<file path="src/rtl/keypad_pkg.sv">
// Shared types and helpers for the keypad encoder: FSM state encoding and
// one-hot helpers for the 16 keypad lines.
package keypad_pkg;

    typedef enum logic [2:0] {
        IDLE      = 3'd0,
        DEB_PRESS = 3'd1,
        PRESENT   = 3'd2,
        WAIT_REL  = 3'd3,
        DEB_REL   = 3'd4
    } kp_state_t;

    // Index of the highest set bit; callers only pass exact one-hot patterns.
    function automatic logic [3:0] onehot16_to_code(input logic [15:0] v);
        logic [3:0] code;
        code = '0;
        for (int unsigned i = 0; i < 16; i++) begin
            if (v[i]) begin
                code = 4'(i);
            end
        end
        return code;
    endfunction

    function automatic logic is_onehot16(input logic [15:0] v);
        return (v != '0) && ((v & (v - 16'd1)) == '0);
    endfunction

endpackage

</file>
<file path="src/rtl/keypad_sync.sv">
// Two-flop synchronizer for the 16 asynchronous keypad lines,
// synchronous active-high reset to zero.
module keypad_sync
    import keypad_pkg::*;
(
    input  logic        clk,
    input  logic        rst,
    input  logic [15:0] i_d,
    output logic [15:0] o_q
);

    logic [15:0] r_s1;
    logic [15:0] r_s2;

    always_ff @(posedge clk) begin
        if (rst) begin
            r_s1 <= '0;
            r_s2 <= '0;
        end else begin
            r_s1 <= i_d;
            r_s2 <= r_s1;
        end
    end

    assign o_q = r_s2;

endmodule

</file>
<file path="src/rtl/keypad_encoder.sv">
// Debounced 16-line keypad to 4-bit code encoder with valid/ready handshake;
// one transfer per clean press, re-armed only after a debounced release.
module keypad_encoder
    import keypad_pkg::*;
#(
    parameter int unsigned DEBOUNCE_CYCLES = 16
) (
    input  logic        clk,
    input  logic        rst,
    input  logic [15:0] key_in,
    input  logic        key_ready,
    output logic [3:0]  key_code,
    output logic        key_valid,
    output logic        key_busy
);

    localparam int unsigned CW = (DEBOUNCE_CYCLES > 1) ? $clog2(DEBOUNCE_CYCLES) : 1;
    localparam logic [CW-1:0] CNT_LAST = CW'(DEBOUNCE_CYCLES - 1);

    logic [15:0] w_s2;
    logic        w_onehot;
    logic [3:0]  w_code;

    kp_state_t   r_state;
    logic [CW-1:0] r_cnt;
    logic [15:0] r_pattern;
    logic [3:0]  r_code;

    keypad_sync u_sync (
        .clk (clk),
        .rst (rst),
        .i_d (key_in),
        .o_q (w_s2)
    );

    assign w_onehot = is_onehot16(w_s2);
    assign w_code   = onehot16_to_code(w_s2);

    // Counter starts at 1 on entry because the entry sample already counts.
    always_ff @(posedge clk) begin
        if (rst) begin
            r_state   <= IDLE;
            r_cnt     <= '0;
            r_pattern <= '0;
            r_code    <= '0;
        end else begin
            unique case (r_state)
                IDLE: begin
                    if (w_onehot) begin
                        r_code    <= w_code;
                        r_pattern <= w_s2;
                        r_cnt     <= CW'(1);
                        r_state   <= DEB_PRESS;
                    end
                end
                DEB_PRESS: begin
                    if (w_s2 != r_pattern) begin
                        r_state <= IDLE;
                    end else if (r_cnt == CNT_LAST) begin
                        r_state <= PRESENT;
                    end else begin
                        r_cnt <= r_cnt + CW'(1);
                    end
                end
                PRESENT: begin
                    if (key_ready) begin
                        r_state <= WAIT_REL;
                    end
                end
                WAIT_REL: begin
                    if (w_s2 == '0) begin
                        r_cnt   <= CW'(1);
                        r_state <= DEB_REL;
                    end
                end
                DEB_REL: begin
                    if (w_s2 != '0) begin
                        r_state <= WAIT_REL;
                    end else if (r_cnt == CNT_LAST) begin
                        r_state <= IDLE;
                    end else begin
                        r_cnt <= r_cnt + CW'(1);
                    end
                end
                default: r_state <= IDLE;
            endcase
        end
    end

    assign key_valid = (r_state == PRESENT);
    assign key_busy  = (r_state != IDLE);
    assign key_code  = r_code;

endmodule

</file>
<file path="config.mk">
export PLATFORM = ihp-sg13g2
export DESIGN_NAME = keypad_encoder
export DESIGN_NICKNAME = d
export VERILOG_FILES = /design/src/rtl/keypad_pkg.sv /design/src/rtl/keypad_sync.sv /design/src/rtl/keypad_encoder.sv
export SDC_FILE = /design/constraint.sdc
export NUM_CORES = 1
export LEC_CHECK = 0
export ABC_AREA = 1
export BUFFER_PORTS_ARGS = -buffer_cell sg13g2_buf_4
export CAP_MARGIN = 15
export CORE_ASPECT_RATIO = 0.75
export CORE_MARGIN = 35
export CORE_UTILIZATION = 30
export CTS_CLUSTER_SIZE = 4
export DETAILED_ROUTE_END_ITERATION = 6
export PLACE_DENSITY = 0.45
export SYNTH_ARGS = -nofsm -noshare
export SYNTH_HDL_FRONTEND = slang
export SYNTH_SLANG_ARGS = --single-unit
export TNS_END_PERCENT = 50
</file>
<file path="constraint.sdc">
create_clock -name clk -period 1.6 [get_ports clk]
set_input_delay 0.24 -clock clk [delete_from_list [all_inputs] [get_ports clk]]
set_output_delay 0.24 -clock clk [all_outputs]
set_load 0.02 [all_outputs]
</file>
==> impl_metrics.py, run 1 <==
metrics = {
    "outcome": {
        "outcome": "complete, but fails checks",
        "failing_checks": "fanout limit",
    },
    "setup_path": {
        "setup.worst_path.end_class": "flop",
        "cp_slowest_stage_delay_ns": 0.22,
        "crit_chain": "nor2_2 -> nand2_2 -> nor2_2 -> nand2_1 -> nand2_1 -> nand2_2 -> nor2_2 -> nand2_2 -> nor2_2 -> buf_8 -> buf_1 -> o21ai_1 -> a21oi_1",
        "worstSetupStartpointType": "flop",
        "startpoint": "u_sync.o_q[2]",
        "critPathMostFrequentCell": "nor2_2",
        "maximum_fanout_count_along_the_critical_path": 8,
        "crit_path_top_delay_cell": "dfrbpq_1",
        "cpLargestDelayFamily": "simple AND/OR/NAND/NOR gates",
        "critical_path.n_buffers_inverters": 2,
        "timing.critical_path.required_ns": 1.76,
        "reg_to_reg_startpoint": "u_sync.o_q[2]",
        "cp.arrival_ns": 1.65,
        "setup.worst_path.class": "reg -> reg",
    },
    "pwr": {
        "design_power_total_uw": 5300,
        "worst_ir_drop_vdd_v": 0.0329,
        "power.density_nw_per_um2": 776,
        "leakage_uw": 0.652,
    },
    "drt": {
        "drt_iter0_drc": 61,
        "vias_per_cell": 4.98,
        "final_antenna_net_count": 0,
        "first_pass_iters": 4,
        "route.final.wire_length_um": 9120,
        "via_count": 2246,
        "detail_route.wl_per_cell_um": 20.2,
        "remaining_drc_errors": 0,
    },
    "logic_synthesis": {
        "synthesized_instance_count": 341,
        "synth.area.mux_share_pct": 0,
        "postSynthAreaPerCell_um2": 15.4,
        "synth_simple_gate_area_share_pct": 27.2,
        "synth-compound-area-share_pct": 8.82,
        "synthXorXnorAreaFrac_pct": 2.76,
        "largest_family_of_logic_cells_by_synthesized_area": "simple AND/OR/NAND/NOR gates",
        "ys_ff_latch": 59,
        "ys_seq_area_share_pct": 54.9,
        "ys.warnings.count": 1,
        "yosys.cell_types.count": 24,
        "synth_area_um2": 5270,
    },
    "timing": {
        "worst_slew_pin_slew_ns": 0.263,
        "final_period_minus_worst_setup_slack_ns": 1.49,
        "fanout_violations": 1,
        "final.period_utilization_pct": 93.1,
        "timing_max_transition_violations_final": 0,
        "hold_viol_final": 0,
        "timing.fmax_ghz": 0.671,
        "worst_slew_margin_rel_pct": 89.5,
        "worst_clock_skew_ns": 0.00403,
        "fin_ws_ns": 0.110,
        "timing.final.setup_violations": 0,
        "grt_setup_unrepaired": "true",
    },
    "floorplanning": {
        "well_tap_cells": 0,
        "rows": 29,
        "die_w_um": 223,
        "start_util_pct": 31.5,
        "design.portCount": 25,
        "fp.coreArea_um2": 16700,
        "die-area_um2": 41200,
        "die_h_um": 185,
    },
    "global_routing": {
        "grt.overflow.total": 0,
        "grt_pass1_wl_um": 14800,
        "maximum_number_of_pins_on_one_net_before_global_route_repair": 17,
        "grt_use_total_pct": 3.27,
        "antenna_found_initial": 0,
        "first_global_vias": 2468,
    },
    "job": {
        "max_cap_violations": 0,
    },
    "clocking": {
        "clock_sink_count": 59,
        "postCtsSetupBuffers": 0,
        "cts.root.buffer_cell": "buf_8",
        "clkLatencyLatePin_ns": 0.29,
        "cts-htree-levels": 4,
        "postCtsResizedCells": 0,
        "cts.reportedPaths.clkPinSlew_ns": 0.03,
        "cts.path.max_buffers": 2,
        "cts-buffers-inserted": 17,
        "tritoncts_clock_tree": "done",
        "post_cts_hold_buffer_count": 0,
    },
    "layout": {
        "layout_common_cells": "dfrbpq_1 (59), tiehi (59), nand2_1 (54)",
        "area_delta_synth_final_pct": 29.7,
        "finish.cell_count_without_fillers": 451,
        "final_net_count": 467,
        "layout-drive-gt1-share_pct": 14.4,
        "antenna-diode-count": 0,
    },
    "placement": {
        "gp_congestion": 0.486,
        "port-buffer-count": 24,
        "dpl.cell_count": 429,
        "hpwl_after_detailed_placement_um": 7260,
        "dpl_worst_slack_ns": 0.0971,
    },
    "worst_hold_path": {
        "worst_hold_path_type": "in -> reg",
        "worstHoldStart": "rst",
    },
}
sequential cells by signal, indices dropped and copies added (netlist names):
register / flops
u_sync.o_q: 16
key_code: 4
r_cnt: 4
r_pattern: 16
u_sync.r_s1: 16
r_state: 3
cell type report:
class,instances,area (um2)
inverter,36,200
clock buffer,17,749
timing repair buffer,40,486
tie,59,428
multi-input combinational,235,2050
sequential,59,2890
fill,1080,9900
clock inverter,5,27.2
logic make-up after synthesis:
group,after synthesis
AOI/OAI and AO/OA,50
xor gates and xnor gates,10
buffers and inverters,46
DFF,59
other,1
and+or+nand+nor,175
final timing paths:
check / to / slack (ns) / cells past startpoint
worst min-delay path: u_sync.r_s1[14] / 0.09 / 2
worst max-delay path: key_code[3] / 0.11 / 13
worst min register to register: u_sync.o_q[7] / 0.26 / 1
worst max register to register: key_code[3] / 0.11 / 13
synth_stat cells:
library cell  instances  area [um2]
nand2b_1              1        9.07
xor2_1                6        87.1
a21o_1                1        12.7
tiehi                 1        7.26
buf_2                 2        18.1
nand2_1              54         392
nand2_2               5        54.4
and2_2                1        10.9
a22oi_1               1        10.8
nor3_1                9        81.6
buf_1                 5        36.3
nor2b_2               1        12.7
a21oi_1              25         227
xnor2_1               4        58.1
nor2_1               48         348
dfrbpq_1             59        2890
nand3_1               9        81.6
a21oi_2               1        14.5
buf_8                 3        70.8
nor2b_1              38         345
inv_1                34         185
o21ai_1              22         200
inv_2                 2        14.5
nor2_2                9        98.0
routing by layer:
layer / vias up / global-route usage [%] / wire (um)
Metal4: 4 / 0 / 79
Metal2: 949 / 6.69 / 4210
Metal5: - / 0 / 25
Metal3: 25 / 6.38 / 4800
Metal1: 1268 / - / -
power breakdown:
part,switching (uW),internal [uW]
combinational,474,359
clock,556,1500
sequential,103,2300
total,1130,4160
metrics by stage:
| stage | utilization (%) | TNS, ns | hold slack [ns] | cell area (um2) |
|---|---|---|---|---|
| detailed placement | 36.1 | 0 | 0.249 | 6040 |
| global route | 40.8 | -0.0164 | 0.0619 | 6830 |
| global placement | 36.1 | 0 | 0.251 | 6040 |
| floorplan | - | 0 | 0.246 | 5690 |
| finish | 40.8 | 0 | 0.0937 | 6830 |
| CTS | 40.8 | 0 | 0.0744 | 6820 |
(Power assumes the default switching activity.)
==> run 2: changes to the inputs <==
- clock period: 1.6 -> 1.65 ns (I/O delays scaled with it)
==> run 2 against run 1 <==
Net effect:
- total power fell by 3.1%
- the run still ends with fanout limit unresolved
- highest routed layer is now Metal4
- register-to-register slack better by 0.07 ns
- global-route usage fell by 0.052 points
- largest cell class unchanged
- via count is 2.3% lower
- die area stayed put
- largest power group unchanged
- clock skew increased by 0.0020 ns
- flip-flop and latch count stayed put
==> impl_metrics.py, run 2 (synthesis results as in run 1) <==
metrics = {
    "drt": {
        "vias_per_cell": 4.82,
        "remaining_drc_errors": 0,
        "detail_route.wl_per_cell_um": 19.9,
        "route.final.wire_length_um": 9060,
        "detail_route.wirelength.metal2_um": 4310,
        "via_count": 2195,
        "first_pass_iters": 4,
        "metal4_wirelength_um": 17,
        "drt_iter0_drc": 43,
        "final_antenna_net_count": 0,
        "route.metal3.wl_um": 4730,
    },
    "layout": {
        "multi_input_area_um2": 2040,
        "post-route-cell-area_um2": 6860,
        "layout_common_cells": "dfrbpq_1 (59), tiehi (59), nand2_1 (54)",
        "layout-drive-gt1-share_pct": 13.8,
        "final-seq-area_um2": 2890,
        "fill_cells": 1043,
        "antenna-diode-count": 0,
        "area_delta_synth_final_pct": 30.3,
        "final_net_count": 471,
    },
    "floorplanning": {
        "start_util_pct": 31.5,
        "die_h_um": 185,
        "rows": 29,
        "well_tap_cells": 0,
        "die-area_um2": 41200,
        "die_w_um": 223,
        "design.portCount": 25,
        "fp.coreArea_um2": 16700,
    },
    "placement": {
        "gp_congestion": 0.484,
        "hpwl_after_detailed_placement_um": 7240,
        "post_dp_cell_area_um2": 6050,
        "port-buffer-count": 24,
    },
    "setup_path": {
        "critPathMostFrequentCell": "nor2_2",
        "crit_chain": "nor2_2 -> nand2_2 -> nor2_2 -> nand2_1 -> nand2_1 -> nand2_2 -> nor2_2 -> nand2_2 -> nor2_2 -> buf_8 -> buf_1 -> inv_2 -> nor2_2 -> nand2_1 -> a21oi_1",
        "worstSetupStartpointType": "flop",
        "timing.critical_path.required_ns": 1.82,
        "reg_to_reg_startpoint": "u_sync.o_q[2]",
        "cp_slowest_stage_delay_ns": 0.22,
        "cp.arrival_ns": 1.64,
        "startpoint": "u_sync.o_q[2]",
        "setup.worst_path.class": "reg -> reg",
        "maximum_fanout_count_along_the_critical_path": 4,
        "crit_path_top_delay_cell": "dfrbpq_1",
        "setup.worst_path.end_class": "flop",
    },
    "timing": {
        "timing_max_transition_violations_final": 0,
        "timing.fmax_ghz": 0.680,
        "worst_clock_skew_ns": 0.00606,
        "grt_setup_unrepaired": "false",
        "fanout_violations": 1,
        "timing.final.setup_violations": 0,
        "worst_slew_pin_slew_ns": 0.228,
        "worst_slew_margin_rel_pct": 90.9,
        "fin_setup_tns_ns": 0,
        "hold_viol_final": 0,
        "final.period_utilization_pct": 89.2,
        "final_period_minus_worst_setup_slack_ns": 1.47,
    },
    "global_routing": {
        "grt.metal2_usage_pct": 6.70,
        "grt_pass1_wl_um": 14500,
        "metal4_demand_to_capacity_share_in_global_routing_pct": 0,
        "first_global_vias": 2393,
        "globalRoute.busiestLayer": "Metal2",
        "grt.metal3_usage_pct": 6.19,
        "maximum_number_of_pins_on_one_net_before_global_route_repair": 17,
        "antenna_found_initial": 0,
        "grt.overflow.total": 0,
        "grt_use_total_pct": 3.22,
    },
    "clocking": {
        "cts-buffers-inserted": 17,
        "cts-htree-levels": 4,
        "cts.root.buffer_cell": "buf_8",
        "clock_sink_count": 59,
        "cts.reportedPaths.clkPinSlew_ns": 0.03,
        "post_cts_hold_buffer_count": 0,
        "tritoncts_clock_tree": "done",
        "clkLatencyLatePin_ns": 0.29,
        "cts.path.max_buffers": 2,
    },
    "outcome": {
        "failing_checks": "fanout limit",
        "outcome": "complete, but fails checks",
    },
    "pwr": {
        "pwr-share-clk_pct": 38.8,
        "worst_ir_drop_vdd_v": 0.0170,
        "power.net_switching_uw": 1090,
        "power.share.sequential_pct": 45.4,
        "share_of_total_power_in_combinational_logic_pct": 15.8,
        "power.density_nw_per_um2": 748,
        "sw_frac_of_total_pct": 21.2,
        "internal-power_uw": 4050,
        "leakage_uw": 0.656,
    },
    "job": {
        "max_cap_violations": 0,
    },
    "worst_hold_path": {
        "worst_hold_path_type": "in -> reg",
        "worstHoldStart": "key_in[12]",
    },
}
## run 2: path summary, 6_finish.rpt
| check | end | slack, ns | cells past startpoint |
|---|---|---|---|
| worst min-delay path | u_sync.r_s1[12] | 0.10 | 2 |
| worst max-delay path | key_code[0] | 0.18 | 15 |
| worst min register to register | u_sync.o_q[7] | 0.26 | 1 |
| worst max register to register | key_code[0] | 0.18 | 15 |
## run 2: final cells by class
class | count | share of cell area, %
tie cells | 59 | 6.24
clock inverters | 5 | 0.397
multi-input cells | 235 | 29.8
clock buffers | 17 | 10.9
inverters | 36 | 2.91
repair buffers | 44 | 7.64
flip-flops and latches | 59 | 42.1
## run 2: power groups by stage
stage / clock (uW) / combinational, uW / sequential (uW)
6_report: 1990 / 811 / 2330
5_1_grt: 2110 / 926 / 2350
4_1_cts: 2040 / 806 / 2330
3_5_place_dp: 0 / 802 / 2350
3_3_place_gp: 0 / 805 / 2350
2_1_floorplan: 0 / 589 / 2330
## run 2: metrics by stage
step / total power [uW] / setup slack, ns / utilization, % / hold WS (ns) / std cells
after global routing: 5380 / 0.0424 / 41.0 / 0.0698 / 455
after global placement: 3160 / 0.140 / 36.2 / 0.250 / 431
after CTS: 5180 / 0.105 / 40.8 / 0.0813 / 453
after detailed placement: 3150 / 0.120 / 36.2 / 0.249 / 431
final: 5130 / 0.179 / 41.0 / 0.105 / 455
after floorplan: 2920 / 0.470 / - / 0.246 / 399
## run 2: what timing repair did
action,4_1_cts,5_1_grt
endpoints found under the setup margin,0,1
setup buffers,0,2
gates resized for setup,0,0
## run 2: metal layers
layer / vias to the layer above / share of wire [%]
Metal1: 1277 / -
Metal2: 914 / 48
Metal3: 4 / 52
Metal4: 0 / 0.19
Metal5: - / 0
## run 2: worst max-delay path: cells and delay by family (launching register included)
| family | cells | cell delay (ns) |
|---|---|---|
| AO/OA/AOI/OAI | 1 | 0.07 |
| buffers and inverters | 3 | 0.23 |
| AND/OR/NAND/NOR | 11 | 0.84 |
| flip-flops | 1 | 0.22 |
==> run 3: changes to the inputs <==
- GPL_TIMING_DRIVEN: unset -> 0
==> run 3 against run 2 <==
Net effect:
- flip-flop and latch count unchanged
- final cell count up 0.88%
- sequential share of layout area down 0.47 points
- the flow still finishes with violations (fanout limit)
- first-iteration DRC count is 63% higher
- highest routed layer unchanged
- register-to-register slack about the same
- design area up 1.6%
- sequential power about the same
- total power is 0.77% higher
- die area unchanged
- non-clock buffer count grew 4
- via count is 0.14% lower
- worst hold slack improved by 0.0051 ns
==> impl_metrics.py, run 3 (synthesis results as in run 1) <==
metrics = {
    "clocking": {
        "cts.reportedPaths.clkPinSlew_ns": 0.03,
        "clock_sink_count": 59,
        "cts.path.max_buffers": 2,
        "tritoncts_clock_tree": "done",
        "post_cts_hold_buffer_count": 0,
        "clkLatencyLatePin_ns": 0.29,
        "cts-htree-levels": 4,
        "cts.root.buffer_cell": "buf_8",
        "cts-buffers-inserted": 17,
    },
    "timing": {
        "grt_setup_unrepaired": "false",
        "worst_slew_pin_slew_ns": 0.253,
        "worst_clock_skew_ns": 0.00707,
        "hold_viol_final": 0,
        "final_period_minus_worst_setup_slack_ns": 1.47,
        "fanout_violations": 1,
        "timing_max_transition_violations_final": 0,
        "fin_setup_tns_ns": 0,
        "timing.final.setup_violations": 0,
        "hold_ws_ns": 0.110,
        "worst_slew_margin_rel_pct": 89.9,
        "final.period_utilization_pct": 89.1,
        "timing.fmax_ghz": 0.681,
    },
    "drt": {
        "detail_route.wl_per_cell_um": 20.3,
        "vias_per_cell": 4.78,
        "route.final.wire_length_um": 9320,
        "final_antenna_net_count": 0,
        "remaining_drc_errors": 0,
        "first_pass_iters": 4,
        "drt_iter0_drc": 70,
        "via_count": 2192,
    },
    "placement": {
        "port-buffer-count": 23,
        "gp_congestion": 0.485,
        "dpl.cell_count": 431,
        "hpwl_after_detailed_placement_um": 7390,
    },
    "layout": {
        "layout-drive-gt1-share_pct": 17.6,
        "finish.cell_count_without_fillers": 459,
        "final_net_count": 475,
        "area_delta_synth_final_pct": 32.5,
        "layout_common_cells": "tiehi (59), nand2_1 (54), dfrbpq_1 (51)",
        "mostFrequentLayoutCell": "tiehi",
        "antenna-diode-count": 0,
    },
    "setup_path": {
        "maximum_fanout_count_along_the_critical_path": 8,
        "setup.worst_path.end_class": "flop",
        "cp.arrival_ns": 1.62,
        "setup.worst_path.class": "reg -> reg",
        "worstSetupStartpointType": "flop",
        "timing.critical_path.required_ns": 1.80,
    },
    "pwr": {
        "power.share.sequential_pct": 44.9,
        "share_of_total_power_in_combinational_logic_pct": 16.7,
        "pwr-share-clk_pct": 38.3,
        "worst_ir_drop_vdd_v": 0.00440,
        "leakage_uw": 0.644,
        "design_power_total_uw": 5170,
        "power.density_nw_per_um2": 742,
        "sw_frac_of_total_pct": 21.1,
        "internal-power_uw": 4080,
        "power.net_switching_uw": 1090,
    },
    "global_routing": {
        "grt.metal2_usage_pct": 6.69,
        "metal4_demand_to_capacity_share_in_global_routing_pct": 0,
        "first_global_vias": 2401,
        "maximum_number_of_pins_on_one_net_before_global_route_repair": 17,
        "grt.metal3_usage_pct": 6.36,
        "antenna_found_initial": 0,
        "globalRoute.busiestLayer": "Metal2",
        "grt_use_total_pct": 3.26,
        "grt.overflow.total": 0,
        "grt_pass1_wl_um": 14600,
    },
    "floorplanning": {
        "design.portCount": 25,
        "rows": 29,
        "well_tap_cells": 0,
        "die_h_um": 185,
        "die-area_um2": 41200,
        "die_w_um": 223,
        "fp.coreArea_um2": 16700,
        "start_util_pct": 31.5,
    },
    "outcome": {
        "outcome": "complete, but fails checks",
        "failing_checks": "fanout limit",
    },
    "job": {
        "max_cap_violations": 0,
    },
    "worst_hold_path": {
        "worst_hold_path_type": "in -> reg",
    },
}
[run 3: layout make-up]
class | count | area (um2)
Tie cell | 59 | 428
Clock inverter | 5 | 27.2
Timing Repair Buffer | 38 | 475
Inverter | 36 | 200
Sequential cell | 59 | 2900
Buffer | 10 | 125
Clock buffer | 17 | 749
Fill cell | 1076 | 9760
Multi-Input combinational cell | 235 | 2060
[run 3: worst paths after layout]
path                                      from              to  slack, ns  cells after the start
worst min register to register  u_sync.r_s1[9]   u_sync.o_q[9]       0.25                      1
worst max register to register   u_sync.o_q[2]   r_pattern[14]       0.18                     14
worst max-delay path             u_sync.o_q[2]   r_pattern[14]       0.18                     14
worst min-delay path                 key_in[5]  u_sync.r_s1[5]       0.11                      2
[run 3: timing repair]
item / 4_1_cts / 5_1_grt
endpoints found under the setup margin: 13 / 17
setup buffers: 0 / 6
cloned: 0 / 0
pin swaps: 0 / 3
resized for setup: 6 / 15
[run 3: through the flow]
step           setup WS [ns]  area, um2  utilization [%]
6_report               0.181       6970             41.7
3_5_place_dp          -0.221       6090             36.4
3_3_place_gp           0.168       6020             36.0
2_1_floorplan          0.470       5690                -
4_1_cts               0.0252       6880             41.1
5_1_grt               0.0404       6970             41.7
[run 3: critical path: stages, from the launching register on]
cell and delay (ns):
dfrbpq_2 0.20, nor2_2 0.09, nand2_2 0.08, nor2_2 0.10, buf_1 0.10, a22oi_1 0.07
nor2_2 0.08, nand2_2 0.07, nor2_2 0.07, buf_8 0.08, buf_8 0.08, buf_8 0.07
buf_4 0.12, nor2_1 0.05, nor3_1 0.09
[run 3: power by group through the flow]
| stage | clock network, uW | logic (uW) | registers (uW) |
|---|---|---|---|
| floorplan | 0 | 589 | 2330 |
| global placement | 0 | 827 | 2340 |
| detailed placement | 0 | 841 | 2340 |
| CTS | 2030 | 854 | 2320 |
| global route | 2090 | 980 | 2340 |
| finish | 1980 | 865 | 2320 |
[run 3: layer usage]
layer | up-vias | wire length, um | part of all wire, %
Metal1 | 1295 | - | -
Metal2 | 889 | 4400 | 47
Metal3 | 8 | 4860 | 52
Metal4 | 0 | 68 | 0.73
Metal5 | - | 0 | 0
